### config.mk
export PLATFORM = ihp-sg13g2
export DESIGN_NAME = alu_result_stage
export DESIGN_NICKNAME = d
export VERILOG_FILES = /design/src/rtl/alu_result_stage.sv
export SDC_FILE = /design/constraint.sdc
export NUM_CORES = 1
export LEC_CHECK = 0
export BUFFER_PORTS_ARGS = -buffer_cell sg13g2_buf_2
export CAP_MARGIN = 10
export CORE_MARGIN = 20
export CORE_UTILIZATION = 50
export CTS_BUF_LIST = sg13g2_buf_16
export CTS_CLUSTER_DIAMETER = 100
export CTS_CLUSTER_SIZE = 8
export DETAILED_ROUTE_END_ITERATION = 12
export PLACE_DENSITY = 0.75
export REMOVE_ABC_BUFFERS = 1
export SETUP_SLACK_MARGIN = 0.3
export SYNTH_ARGS = -nofsm -noshare
export SYNTH_HDL_FRONTEND = slang
export SYNTH_SLANG_ARGS = --single-unit
### constraint.sdc
create_clock -name clk -period 1.6 [get_ports clk]
set_input_delay 0.08 -clock clk [delete_from_list [all_inputs] [get_ports clk]]
set_output_delay 0.08 -clock clk [all_outputs]
set_load 0.01 [all_outputs]
### src/rtl/alu_result_stage.sv
// Registered output stage of the 3-bit ALU: selects the opcode's result, tags it
// with zero/wide flags, buffers it in a 2-entry FIFO and counts delivered results.
module alu_result_stage #(
    parameter int unsigned DEPTH = 2,
    parameter int unsigned CNT_W = 8
) (
    input  logic             clk,
    input  logic             rst_n,
    input  logic [1:0]       opcode,
    input  logic [5:0]       add_out,
    input  logic [5:0]       sub_out,
    input  logic [5:0]       mult_out,
    input  logic [5:0]       bw_out,
    input  logic             in_valid,
    output logic             in_ready,
    output logic [5:0]       result,
    output logic [1:0]       result_op,
    output logic             zero,
    output logic             wide,
    output logic             out_valid,
    input  logic             out_ready,
    output logic [CNT_W-1:0] result_cnt
);

    localparam int unsigned RES_W = 6;
    localparam int unsigned OCC_W = 2;
    localparam logic [OCC_W-1:0] OCC_FULL = OCC_W'(DEPTH);

    typedef struct packed {
        logic             wide;
        logic             zero;
        logic [1:0]       op;
        logic [RES_W-1:0] res;
    } entry_t;

    entry_t           mem_q [2];
    logic             wr_q, wr_d;
    logic             rd_q, rd_d;
    logic [OCC_W-1:0] occ_q, occ_d;
    logic [CNT_W-1:0] cnt_q, cnt_d;

    logic [RES_W-1:0] sel_c;
    entry_t           entry_c;
    entry_t           head_c;
    logic             push_c;
    logic             pop_c;

    // Operation select and entry tagging; flags are fixed at push time.
    always_comb begin
        sel_c = add_out;
        unique case (opcode)
            2'b00:   sel_c = add_out;
            2'b01:   sel_c = sub_out;
            2'b10:   sel_c = mult_out;
            default: sel_c = bw_out;
        endcase
        entry_c.res  = sel_c;
        entry_c.op   = opcode;
        entry_c.zero = (sel_c == '0);
        entry_c.wide = (sel_c[5:3] != 3'b000);
    end

    // Handshake status depends only on registered occupancy.
    assign in_ready  = (occ_q != OCC_FULL);
    assign out_valid = (occ_q != '0);
    assign push_c    = in_valid & in_ready;
    assign pop_c     = out_valid & out_ready;

    always_comb begin
        wr_d  = wr_q;
        rd_d  = rd_q;
        occ_d = occ_q;
        cnt_d = cnt_q;
        if (push_c) begin
            wr_d = ~wr_q;
        end
        if (pop_c) begin
            rd_d  = ~rd_q;
            cnt_d = cnt_q + CNT_W'(1);
        end
        unique case ({push_c, pop_c})
            2'b10:   occ_d = occ_q + OCC_W'(1);
            2'b01:   occ_d = occ_q - OCC_W'(1);
            default: occ_d = occ_q;
        endcase
    end

    // Storage is cleared with the pointers so outputs read zero after reset.
    always_ff @(posedge clk) begin
        if (!rst_n) begin
            mem_q[0] <= '0;
            mem_q[1] <= '0;
            wr_q     <= 1'b0;
            rd_q     <= 1'b0;
            occ_q    <= '0;
            cnt_q    <= '0;
        end else begin
            if (push_c) begin
                mem_q[wr_q] <= entry_c;
            end
            wr_q  <= wr_d;
            rd_q  <= rd_d;
            occ_q <= occ_d;
            cnt_q <= cnt_d;
        end
    end

    assign head_c     = mem_q[rd_q];
    assign result     = head_c.res;
    assign result_op  = head_c.op;
    assign zero       = head_c.zero;
    assign wide       = head_c.wide;
    assign result_cnt = cnt_q;

endmodule
==> flow_summary.yaml, run 1 <==
floorplanning:
  rows: 20
  nWellTaps: 0
  die_area_um2: 14100
  fp.dieW_um: 119
  start_util_pct: 52.3
  core_um2: 5950
  ios: 50
  die_h_um: 119
grt:
  grt_pass1_vias: 1416
  grt_overflow: 0
  grt_start_max_net_pins: 9
  grt_first_pass_wirelength_mm: 9.26
  grt_usage_pct: 6.04
  antenna_found_initial: 0
detailed_routing:
  drtPass1Iterations: 4
  via_count: 1366
  initialDrtViolationCount: 57
  drt.antenna.violating_nets: 0
  wl_mm: 5.91
  via_per_inst: 5.21
  wl_per_cell_um: 22.5
  drc: 0
hold_path:
  hp-class: "in -> reg"
  holdPathEnd: "mem_q[0][9]$_SDFFCE_PN0P_"
  hold_path_startpoint: "rst_n"
  hold_depth: 3
synthesis:
  synth.largest_area_cell: "dfrbpq_1"
  syn_area_per_cell_um2: 18.8
  syn_area_um2: 3120
  yosysWarnings: 1
  ys_types: 25
  postSynthCellCount: 166
  synth_top_area_share_pct: 51.9
  seq_area_frac_synth_pct: 51.9
  yosys_register_bits: 33
  synthTopCellsByArea: "dfrbpq_1 (52%), mux4_1 (7.3%), mux2_1 (7.0%)"
worst_setup_path:
  required_ns: 1.63
  slowest_delay_ns: 0.23
  crit_type: "reg -> reg"
  r2r_cells: 6
  worstPathArrival_ns: 1.22
  cp_cell_sequence: "nand2b_1 > nand4_1 > buf_1 > buf_1 > nand3_1 > o21ai_1"
  crit_slowest_cell: "dfrbpq_1"
  path_delay_family: "simple AND/OR/NAND/NOR gates"
  crit_top_cell: "buf_1"
  r2r-end: "mem_q[1][5]$_SDFFCE_PN0P_"
  cp-end-kind: "flop"
  startpoint_type: "flop"
  crit_fanout: 8
  r2r_start: "occ_q[1]$_SDFFE_PN0P_"
  crit_buf_inv: 2
  reg2reg_setup_slack_ns: 0.40
clock_network:
  ctsResizeCount: 0
  clockBufferDepth: 2
  cts-root-buf: "buf_16"
  clk_pin_slew_ns: 0.02
  cts_tree: "done"
  htreeDepth: 3
  cts_hold_buf: 0
  cts_setup_buffers: 0
  cts_buffers: 9
  clock_latency_ns: 0.16
  clkSinkCount: 33
sta:
  final.period_utilization_pct: 74.9
  clock_skew_ns: 0.00274
  slew_headroom_pct: 85.7
  hold_viol_final: 0
  holdWs_ns: 0.135
  fin_crit_ns: 1.20
  rsz0062_at_grt: "no"
  drv_fanout: 0
  setup_viol: 0
  clock.fmax_mhz: 834
  postLayoutSetupSlackWorst_ns: 0.401
  worst_pin_slew_ns: 0.359
  report.final.slew_viol_count: 0
  setup-tns-final_ns: 0
flow_run:
  maxCapViolCount: 0
layout:
  layout.nets: 287
  drive_gt1_share_pct: 22.5
  antenna_cells: 0
  syn_to_final_growth_pct: 34.3
power_and_ir_drop:
  ir_worst_vdd_mv: 3.77
  leakage_nw: 140
  power_density_nw_per_um2: 598
status:
  status: "completed"
placed_design:
  port_buffers: 49
  hpwlAfterDp_mm: 4.63
  place_congestion: 0.486
  dpl_worst_slack_ns: 0.431
[worst max path at each step]
stage / start / cells past startpoint / end
2_1_floorplan: occ_q[0]$_SDFFE_PN0P_ / 4 / mem_q[1][0]$_SDFFCE_PN0P_
3_3_place_gp: occ_q[1]$_SDFFE_PN0P_ / 6 / mem_q[1][3]$_SDFFCE_PN0P_
3_5_place_dp: occ_q[1]$_SDFFE_PN0P_ / 6 / mem_q[1][3]$_SDFFCE_PN0P_
4_1_cts: occ_q[1]$_SDFFE_PN0P_ / 6 / mem_q[1][3]$_SDFFCE_PN0P_
5_1_grt: occ_q[0]$_SDFFE_PN0P_ / 6 / mem_q[1][3]$_SDFFCE_PN0P_
6_report: occ_q[1]$_SDFFE_PN0P_ / 6 / mem_q[1][5]$_SDFFCE_PN0P_
[cells in the mapped netlist, drive strengths merged]
cell and instances:
tiehi 1, and2 1, nand3 22, a21oi 5, mux4 6, nand2b 1
xor2 2, nor3 4, nand4 4, or3 1, o21ai 22, or2 1
nor4 1, dfrbpq 33, nand2 5, nor2 13, mux2 12, inv 14
buf 11, xnor2 6, nand3b 1
[worst min-delay path: stages]
cell and delay (ns):
buf_2 0.09, nand3_1 0.05, o21ai_1 0.04
[cells by family (layout without fill, tap and decap cells)]
kind of cell	count (synthesis)	count (layout)	share of synthesized area [%]
DFF	33	33	51.9
and+or+nand+nor	54	54	15.4
xor gates and xnor gates	8	8	3.73
muxes	18	18	14.3
AOI/OAI and AO/OA	27	27	7.86
other	1	33	0.233
buffers and inverters	25	89	6.52
[area by class of cell]
cell class | instances | area (um^2)
tie cells | 33 | 240
clock inverters | 7 | 38.1
clock buffers | 9 | 408
inverters | 14 | 76.2
multi-input cells | 107 | 1290
fillers | 280 | 1770
flip-flops and latches | 33 | 1620
repair buffers | 59 | 517
[cells in the final DEF, fill, tap and decap left out]
cell      netlist  routed
nand4_1         4       4
or3_1           1       1
buf_1           8      10
nor3_2          1       1
nor4_1          1       1
o21ai_1        22      22
nand2b_1        1       1
nor2_1         13      13
nand3b_1        1       1
xor2_1          2       2
or2_1           1       1
nor3_1          3       3
mux4_1          6       6
buf_16          1       9
mux2_1         12      12
nand3_1        22      22
tiehi           1      33
nand2_1         5       5
buf_2           1      49
a21oi_1         5       5
inv_1          14      21
xnor2_1         6       6
dfrbpq_1       33      33
and2_1          1       1
[flip-flops by register name (all words and copies together) (netlist names), named ones only]
register and count:
rd_q 1, result_cnt 8, mem_q 20, wr_q 1
occ_q 2
[routing by layer]
metal	wire, um	part of all wire [%]	track usage, %	vias to the layer above
Metal2	3690	63	17.1	584
Metal1	-	-	-	763
Metal3	2160	37	8.24	19
Metal5	0	0	0	-
Metal4	55	0.93	0	0
[per-stage QoR]
stage / utilization, % / power, mW / std cells / cell area (um^2)
after floorplan: - / 1.29 / 187 / 3220
after global placement: 62.8 / 1.37 / 246 / 3740
after detailed placement: 62.8 / 1.38 / 246 / 3740
after CTS: 70.3 / 2.52 / 262 / 4180
after global routing: 70.3 / 2.57 / 262 / 4180
final: 70.3 / 2.50 / 262 / 4180
[power breakdown]
part / internal [mW] / switching [mW] / total (mW)
Clock: 0.828 / 0.304 / 1.13
Sequential: 1.17 / 0.0182 / 1.19
Combinational: 0.0880 / 0.0916 / 0.180
Total: 2.09 / 0.414 / 2.50
No activity file was read; power rests on OpenSTA's default activity.
==> run 2, diff against run 1 <==
==> constraint.sdc (replaced) <==
create_clock -name clk -period 1.15 [get_ports clk]
set_input_delay 0.0575 -clock clk [delete_from_list [all_inputs] [get_ports clk]]
set_output_delay 0.0575 -clock clk [all_outputs]
set_load 0.01 [all_outputs]
==> run 2 against run 1 <==
Effect of this change: global-route usage increased by 0.62 points; sequential power increased by 39%; sequential cell count unchanged; combinational power increased by 69%; wire length increased by 11%; via count increased by 7.1%; worst setup slack got worse by 0.15 ns; fmax increased by 34%; highest routed layer unchanged; count of clock-buffer cells in the layout unchanged; sequential share of layout area decreased by 2.3 points.
==> flow_summary.yaml, run 2 (same netlist as run 1, synthesis figures left out) <==
layout:
  syn_to_final_growth_pct: 43.7
  antenna_cells: 0
  layout.nets: 306
  fillers: 252
  layout.cells.most_common_list: "buf_2 (55), tiehi (33), dfrbpq_1 (27)"
  largest_reg_flops: 20
  top_register: "mem_q"
  drive_gt1_share_pct: 29.9
  mostFrequentLayoutCell: "buf_2"
sta:
  clock.fmax_mhz: 1110
  final.period_utilization_pct: 78.1
  worst_pin_slew_ns: 0.180
  drv_fanout: 0
  hold_viol_final: 0
  slew_headroom_pct: 92.8
  holdWs_ns: 0.136
  setup-tns-final_ns: 0
  clock_skew_ns: 0.00138
  rsz0062_at_grt: "yes"
  fin_crit_ns: 0.898
  report.final.slew_viol_count: 0
  setup_viol: 0
grt:
  grt_first_pass_wirelength_mm: 10.1
  grt_pass1_vias: 1577
  grt_usage_pct: 6.65
  grt_overflow: 0
  antenna_found_initial: 0
  grt_start_max_net_pins: 9
power_and_ir_drop:
  power_density_nw_per_um2: 790
  leakage_nw: 127
  ir_worst_vdd_mv: 4.12
detailed_routing:
  drc: 0
  wl_mm: 6.56
  initialDrtViolationCount: 64
  via_count: 1463
  via_per_inst: 5.21
  wl_per_cell_um: 23.3
  drtPass1Iterations: 4
  drt.antenna.violating_nets: 0
status:
  status: "completed"
hold_path:
  holdPathEnd: "mem_q[0][8]$_SDFFCE_PN0P_"
  hold_depth: 3
  hold_path_startpoint: "rst_n"
  hp-class: "in -> reg"
clock_network:
  clkSinkCount: 33
  cts_buffers: 9
  clk_pin_slew_ns: 0.02
  cts_tree: "done"
  cts-root-buf: "buf_16"
  clock_latency_ns: 0.16
  clockBufferDepth: 2
  htreeDepth: 3
worst_setup_path:
  r2r-end: "result_cnt[7]$_SDFFE_PN0P_"
  required_ns: 1.19
  r2r_cells: 5
  startpoint_type: "flop"
  crit_type: "reg -> reg"
  crit_slowest_cell: "dfrbpq_2"
  cp-end-kind: "flop"
  reg2reg_setup_slack_ns: 0.25
  r2r_start: "occ_q[1]$_SDFFE_PN0P_"
  worstPathArrival_ns: 0.94
  cp_cell_sequence: "o21ai_1 > buf_2 > nor3_2 > nand3_1 > mux2_1"
  crit_fanout: 3
  slowest_delay_ns: 0.19
flow_run:
  maxCapViolCount: 0
placed_design:
  place_congestion: 0.486
  hpwlAfterDp_mm: 4.70
  port_buffers: 49
floorplanning:
  die_h_um: 119
  start_util_pct: 52.3
  rows: 20
  die_area_um2: 14100
  fp.dieW_um: 119
  nWellTaps: 0
  ios: 50
  core_um2: 5950
==> run 2: cell count changes in the layout (fill, tap and decap cells not counted), sizes merged <==
cell  change
buf      +19
==> run 2: power by group <==
part	switching (mW)	internal [mW]	total, mW
combinational	0.147	0.158	0.305
clock	0.424	1.15	1.58
sequential	0.0236	1.63	1.66
total	0.595	2.94	3.54
==> run 2: final cells by class <==
class                      count  area [um^2]  share of cell area [%]
multi-input combinational    107         1320                    29.4
sequential                    33         1630                    36.4
tie                           33          240                    5.35
timing repair buffer          78          771                    17.2
inverter                      14         76.2                    1.70
clock inverter                 7         38.1                   0.851
clock buffer                   9          408                    9.12
==> run 2: how the worst max path moves through the flow <==
| stage | startpoint | to | slack (ns) | depth (start not counted) |
|---|---|---|---|---|
| after floorplan | occ_q[0]$_SDFFE_PN0P_ | mem_q[1][0]$_SDFFCE_PN0P_ | -0.12 | 4 |
| after global placement | occ_q[1]$_SDFFE_PN0P_ | mem_q[1][2]$_SDFFCE_PN0P_ | 0.16 | 6 |
| after detailed placement | occ_q[1]$_SDFFE_PN0P_ | mem_q[1][2]$_SDFFCE_PN0P_ | 0.11 | 6 |
| after CTS | result_cnt[2]$_SDFFE_PN0P_ | result_cnt[7]$_SDFFE_PN0P_ | 0.27 | 4 |
| after global routing | occ_q[1]$_SDFFE_PN0P_ | result_cnt[7]$_SDFFE_PN0P_ | 0.20 | 5 |
| final | occ_q[1]$_SDFFE_PN0P_ | result_cnt[7]$_SDFFE_PN0P_ | 0.25 | 5 |
==> run 2: stage by stage <==
step | power (mW) | utilization [%] | setup WS (ns) | cell area [um^2] | std cells
final | 3.54 | 75.2 | 0.252 | 4480 | 281
after global placement | 1.92 | 63.6 | 0.164 | 3780 | 250
after global routing | 3.63 | 75.2 | 0.204 | 4480 | 281
after CTS | 3.53 | 74.6 | 0.265 | 4440 | 280
after detailed placement | 1.92 | 63.6 | 0.109 | 3780 | 250
after floorplan | 1.80 | - | -0.118 | 3220 | 187
==> run 2: timing repair <==
action	4_1_cts	5_1_grt
gates resized for setup	18	7
pin swaps	11	27
hold buffers	0	0
endpoints found under the setup margin	37	29
setup buffers	14	1
==> run 2: worst max-delay path: cells and delay by family, from the launching register on <==
family          cells  cell delay, ns
buf+inv             1            0.12
flops               1            0.19
compound gates      1            0.10
simple gates        2            0.22
mux                 1            0.15
==> run 2: per-layer routing <==
metal   part of all wire, %  wire (um)  GRT usage, %  vias to the layer above
Metal2                   64       4190          19.5                      639
Metal4                  1.7        114             0                        0
Metal3                   34       2250          8.62                       20
Metal1                    -          -             -                      804
Metal5                    0          0             0                        -
==> run 3, diff against run 2 <==
--- a/config.mk
+++ b/config.mk
@@ -5,10 +5,11 @@
 export SDC_FILE = /design/constraint.sdc
 export NUM_CORES = 1
 export LEC_CHECK = 0
+export ABC_AREA = 1
 export BUFFER_PORTS_ARGS = -buffer_cell sg13g2_buf_2
 export CAP_MARGIN = 10
 export CORE_MARGIN = 20
-export CORE_UTILIZATION = 50
+export CORE_UTILIZATION = 48
 export CTS_BUF_LIST = sg13g2_buf_16
 export CTS_CLUSTER_DIAMETER = 100
 export CTS_CLUSTER_SIZE = 8
==> constraint.sdc (replaced) <==
create_clock -name clk -period 0.8 [get_ports clk]
set_input_delay 0.04 -clock clk [delete_from_list [all_inputs] [get_ports clk]]
set_output_delay 0.04 -clock clk [all_outputs]
set_load 0.01 [all_outputs]
==> run 3 against run 2 <==
Effect of this change: the flow now finishes with violations (setup timing); fmax down 7.0%; non-clock buffer count up 30; design area up 14%; wire length up 40%; synthesized cell count up 18%; hold slack worse by 0.038 ns; critical endpoint is now mem_q[0][7]$_SDFFCE_PN0P_; via count up 33%; synthesized area up 2.4%; cell count up 24%.
==> flow_summary.yaml, run 3 <==
status:
  status: "complete, but fails checks"
  violations: "setup timing"
floorplanning:
  die_h_um: 122
  die_area_um2: 14800
  start_util_pct: 52.0
  ios: 50
  fp.dieW_um: 122
  core_um2: 6130
  rows: 20
  nWellTaps: 0
layout:
  syn_to_final_growth_pct: 59.8
  layout.cells.most_common_list: "buf_2 (51), buf_1 (37), nand2_1 (33), tiehi (33), nand2_2 (28)"
  top_register: "mem_q"
  antenna_cells: 0
  largest_reg_flops: 20
  utilization_pct: 83.1
  drive_gt1_share_pct: 43.0
  multi_input_comb_area_um2: 1520
  layout.nets: 374
  fillers: 225
  mostFrequentLayoutCell: "buf_2"
  regArea_um2: 1630
synthesis:
  synthTopCellsByArea: "dfrbpq_1 (51%), nand2_1 (12%), o21ai_1 (6.5%)"
  synth_top_area_share_pct: 50.7
  syn_area_per_cell_um2: 16.3
  syn_area_um2: 3190
  ys_types: 23
  yosys_register_bits: 33
  yosysWarnings: 1
  synth_most_common_cell: "nand2_1"
  postSynthCellCount: 196
  synth.top_cells.by_count: "nand2_1 (52), dfrbpq_1 (33), o21ai_1 (23), nand3_1 (13), nor2_2 (12)"
  synthFlopType: "dfrbpq_1"
  seq_area_frac_synth_pct: 50.7
  synth.largest_area_cell: "dfrbpq_1"
hold_path:
  hold_path_startpoint: "rst_n"
  hp-class: "in -> reg"
  holdPathEnd: "occ_q[0]$_SDFFE_PN0P_"
  hold_depth: 3
sta:
  hold_viol_final: 0
  fin_crit_ns: 0.965
  clock.fmax_mhz: 1040
  postLayoutSetupSlackWorst_ns: -0.165
  setup_viol: 33
  slew_headroom_pct: 92.2
  drv_fanout: 0
  final.period_utilization_pct: 121
  report.final.slew_viol_count: 0
  rsz0062_at_grt: "yes"
  clock_skew_ns: 0.00429
  worst_pin_slew_ns: 0.195
detailed_routing:
  initialDrtViolationCount: 129
  wl_per_cell_um: 26.2
  via_per_inst: 5.56
  drt.antenna.violating_nets: 0
  via_count: 1941
  drc: 0
  drtPass1Iterations: 4
  wl_mm: 9.16
flow_run:
  maxCapViolCount: 0
clock_network:
  clock_latency_ns: 0.16
  htreeDepth: 3
  cts_tree: "done"
  cts-root-buf: "buf_16"
  clockBufferDepth: 2
  clk_pin_slew_ns: 0.02
  cts_buffers: 9
  clkSinkCount: 33
worst_setup_path:
  r2r_cells: 7
  crit_type: "reg -> reg"
  reg2reg_setup_slack_ns: -0.17
  startpoint_type: "flop"
  cp-end-kind: "flop"
  crit_fanout: 7
  worstPathArrival_ns: 0.98
  r2r_start: "occ_q[0]$_SDFFE_PN0P_"
  required_ns: 0.82
  r2r-end: "mem_q[0][7]$_SDFFCE_PN0P_"
grt:
  antenna_found_initial: 0
  grt_usage_pct: 7.33
  grt_pass1_vias: 1841
  grt_first_pass_wirelength_mm: 11.4
  grt_overflow: 0
  grt_start_max_net_pins: 9
power_and_ir_drop:
  power_density_nw_per_um2: 1060
  leakage_nw: 115
  ir_worst_vdd_mv: 5.38
placed_design:
  port_buffers: 49
  hpwlAfterDp_mm: 5.08
  dpl_worst_slack_ns: -0.103
  place_congestion: 0.571
[run 3: cell types whose count changed after synthesis, sizes merged, moves of 2 or more]
cell and delta:
mux4 -6, nor2 +8, inv -4, mux2 -2, nand4 -4, buf -8, nand3 -9, xnor2 -6
nand2 +56, nor2b +5, nor3 +3
[run 3: power by group]
part | internal [mW] | switching [mW]
Clock | 1.66 | 0.672
Combinational | 0.331 | 0.317
Sequential | 2.36 | 0.0427
[run 3: final cells by class]
class | instances | share of cell area, %
Clock buffer | 9 | 8.01
Tie cell | 33 | 4.70
Inverter | 10 | 1.78
Timing Repair Buffer | 108 | 22.9
Sequential cell | 33 | 32.0
Multi-Input combinational cell | 149 | 29.8
Clock inverter | 7 | 0.748
[run 3: how the worst max path moves through the flow]
| stage | slack (ns) | end | depth (start not counted) | from |
|---|---|---|---|---|
| 2_1_floorplan | -0.06 | result_cnt[7]$_SDFFE_PN0P_ | 9 | occ_q[0]$_SDFFE_PN0P_ |
| 3_3_place_gp | -0.09 | mem_q[1][2]$_SDFFCE_PN0P_ | 7 | occ_q[0]$_SDFFE_PN0P_ |
| 3_5_place_dp | -0.10 | mem_q[1][0]$_SDFFCE_PN0P_ | 7 | occ_q[0]$_SDFFE_PN0P_ |
| 4_1_cts | -0.09 | mem_q[0][6]$_SDFFCE_PN0P_ | 7 | occ_q[0]$_SDFFE_PN0P_ |
| 5_1_grt | -0.21 | mem_q[0][7]$_SDFFCE_PN0P_ | 7 | occ_q[0]$_SDFFE_PN0P_ |
| 6_report | -0.17 | mem_q[0][7]$_SDFFCE_PN0P_ | 7 | occ_q[0]$_SDFFE_PN0P_ |
[run 3: critical path, cell delays in order (launching register included)]
cell	delay, ns
dfrbpq_2	0.20
inv_4	0.03
nand2_2	0.04
nand2_2	0.09
nor3_2	0.15
inv_2	0.09
buf_8	0.10
o21ai_1	0.11
[run 3: per-stage QoR]
stage          hold slack, ns  setup TNS (ns)  area, um^2  power, mW  instances
6_report               0.0987           -3.79        5100       5.38        349
4_1_cts                0.0561           -1.53        4850       5.25        342
3_5_place_dp            0.238           -1.82        4140       2.87        316
2_1_floorplan           0.126          -0.881        3320       2.63        225
3_3_place_gp            0.235           -1.46        4140       2.87        316
5_1_grt                0.0957           -5.48        5100       5.51        349
[run 3: cells by family (layout without fill, tap and decap cells)]
logic type | after synthesis | in the layout | synth area share, %
mux | 10 | 10 | 5.69
compound gates | 29 | 29 | 8.25
simple gates | 109 | 109 | 29.2
buf+inv | 13 | 134 | 5.52
other cells | 1 | 33 | 0.228
xor+xnor | 1 | 1 | 0.455
flops | 33 | 33 | 50.7
[run 3: timing repair]
action                     CTS  global route
setup buffers               10             7
pin swaps                   12            10
setup endpoints to repair   50            53
hold buffers                 0             0
resized for setup           38            33
[run 3: layer usage]
layer | GRT usage, % | up-vias | routed length [um]
Metal3 | 11.4 | 93 | 3470
Metal5 | 0 | - | 0
Metal4 | 0.0656 | 0 | 672
Metal1 | - | 940 | -
Metal2 | 18.8 | 908 | 5010
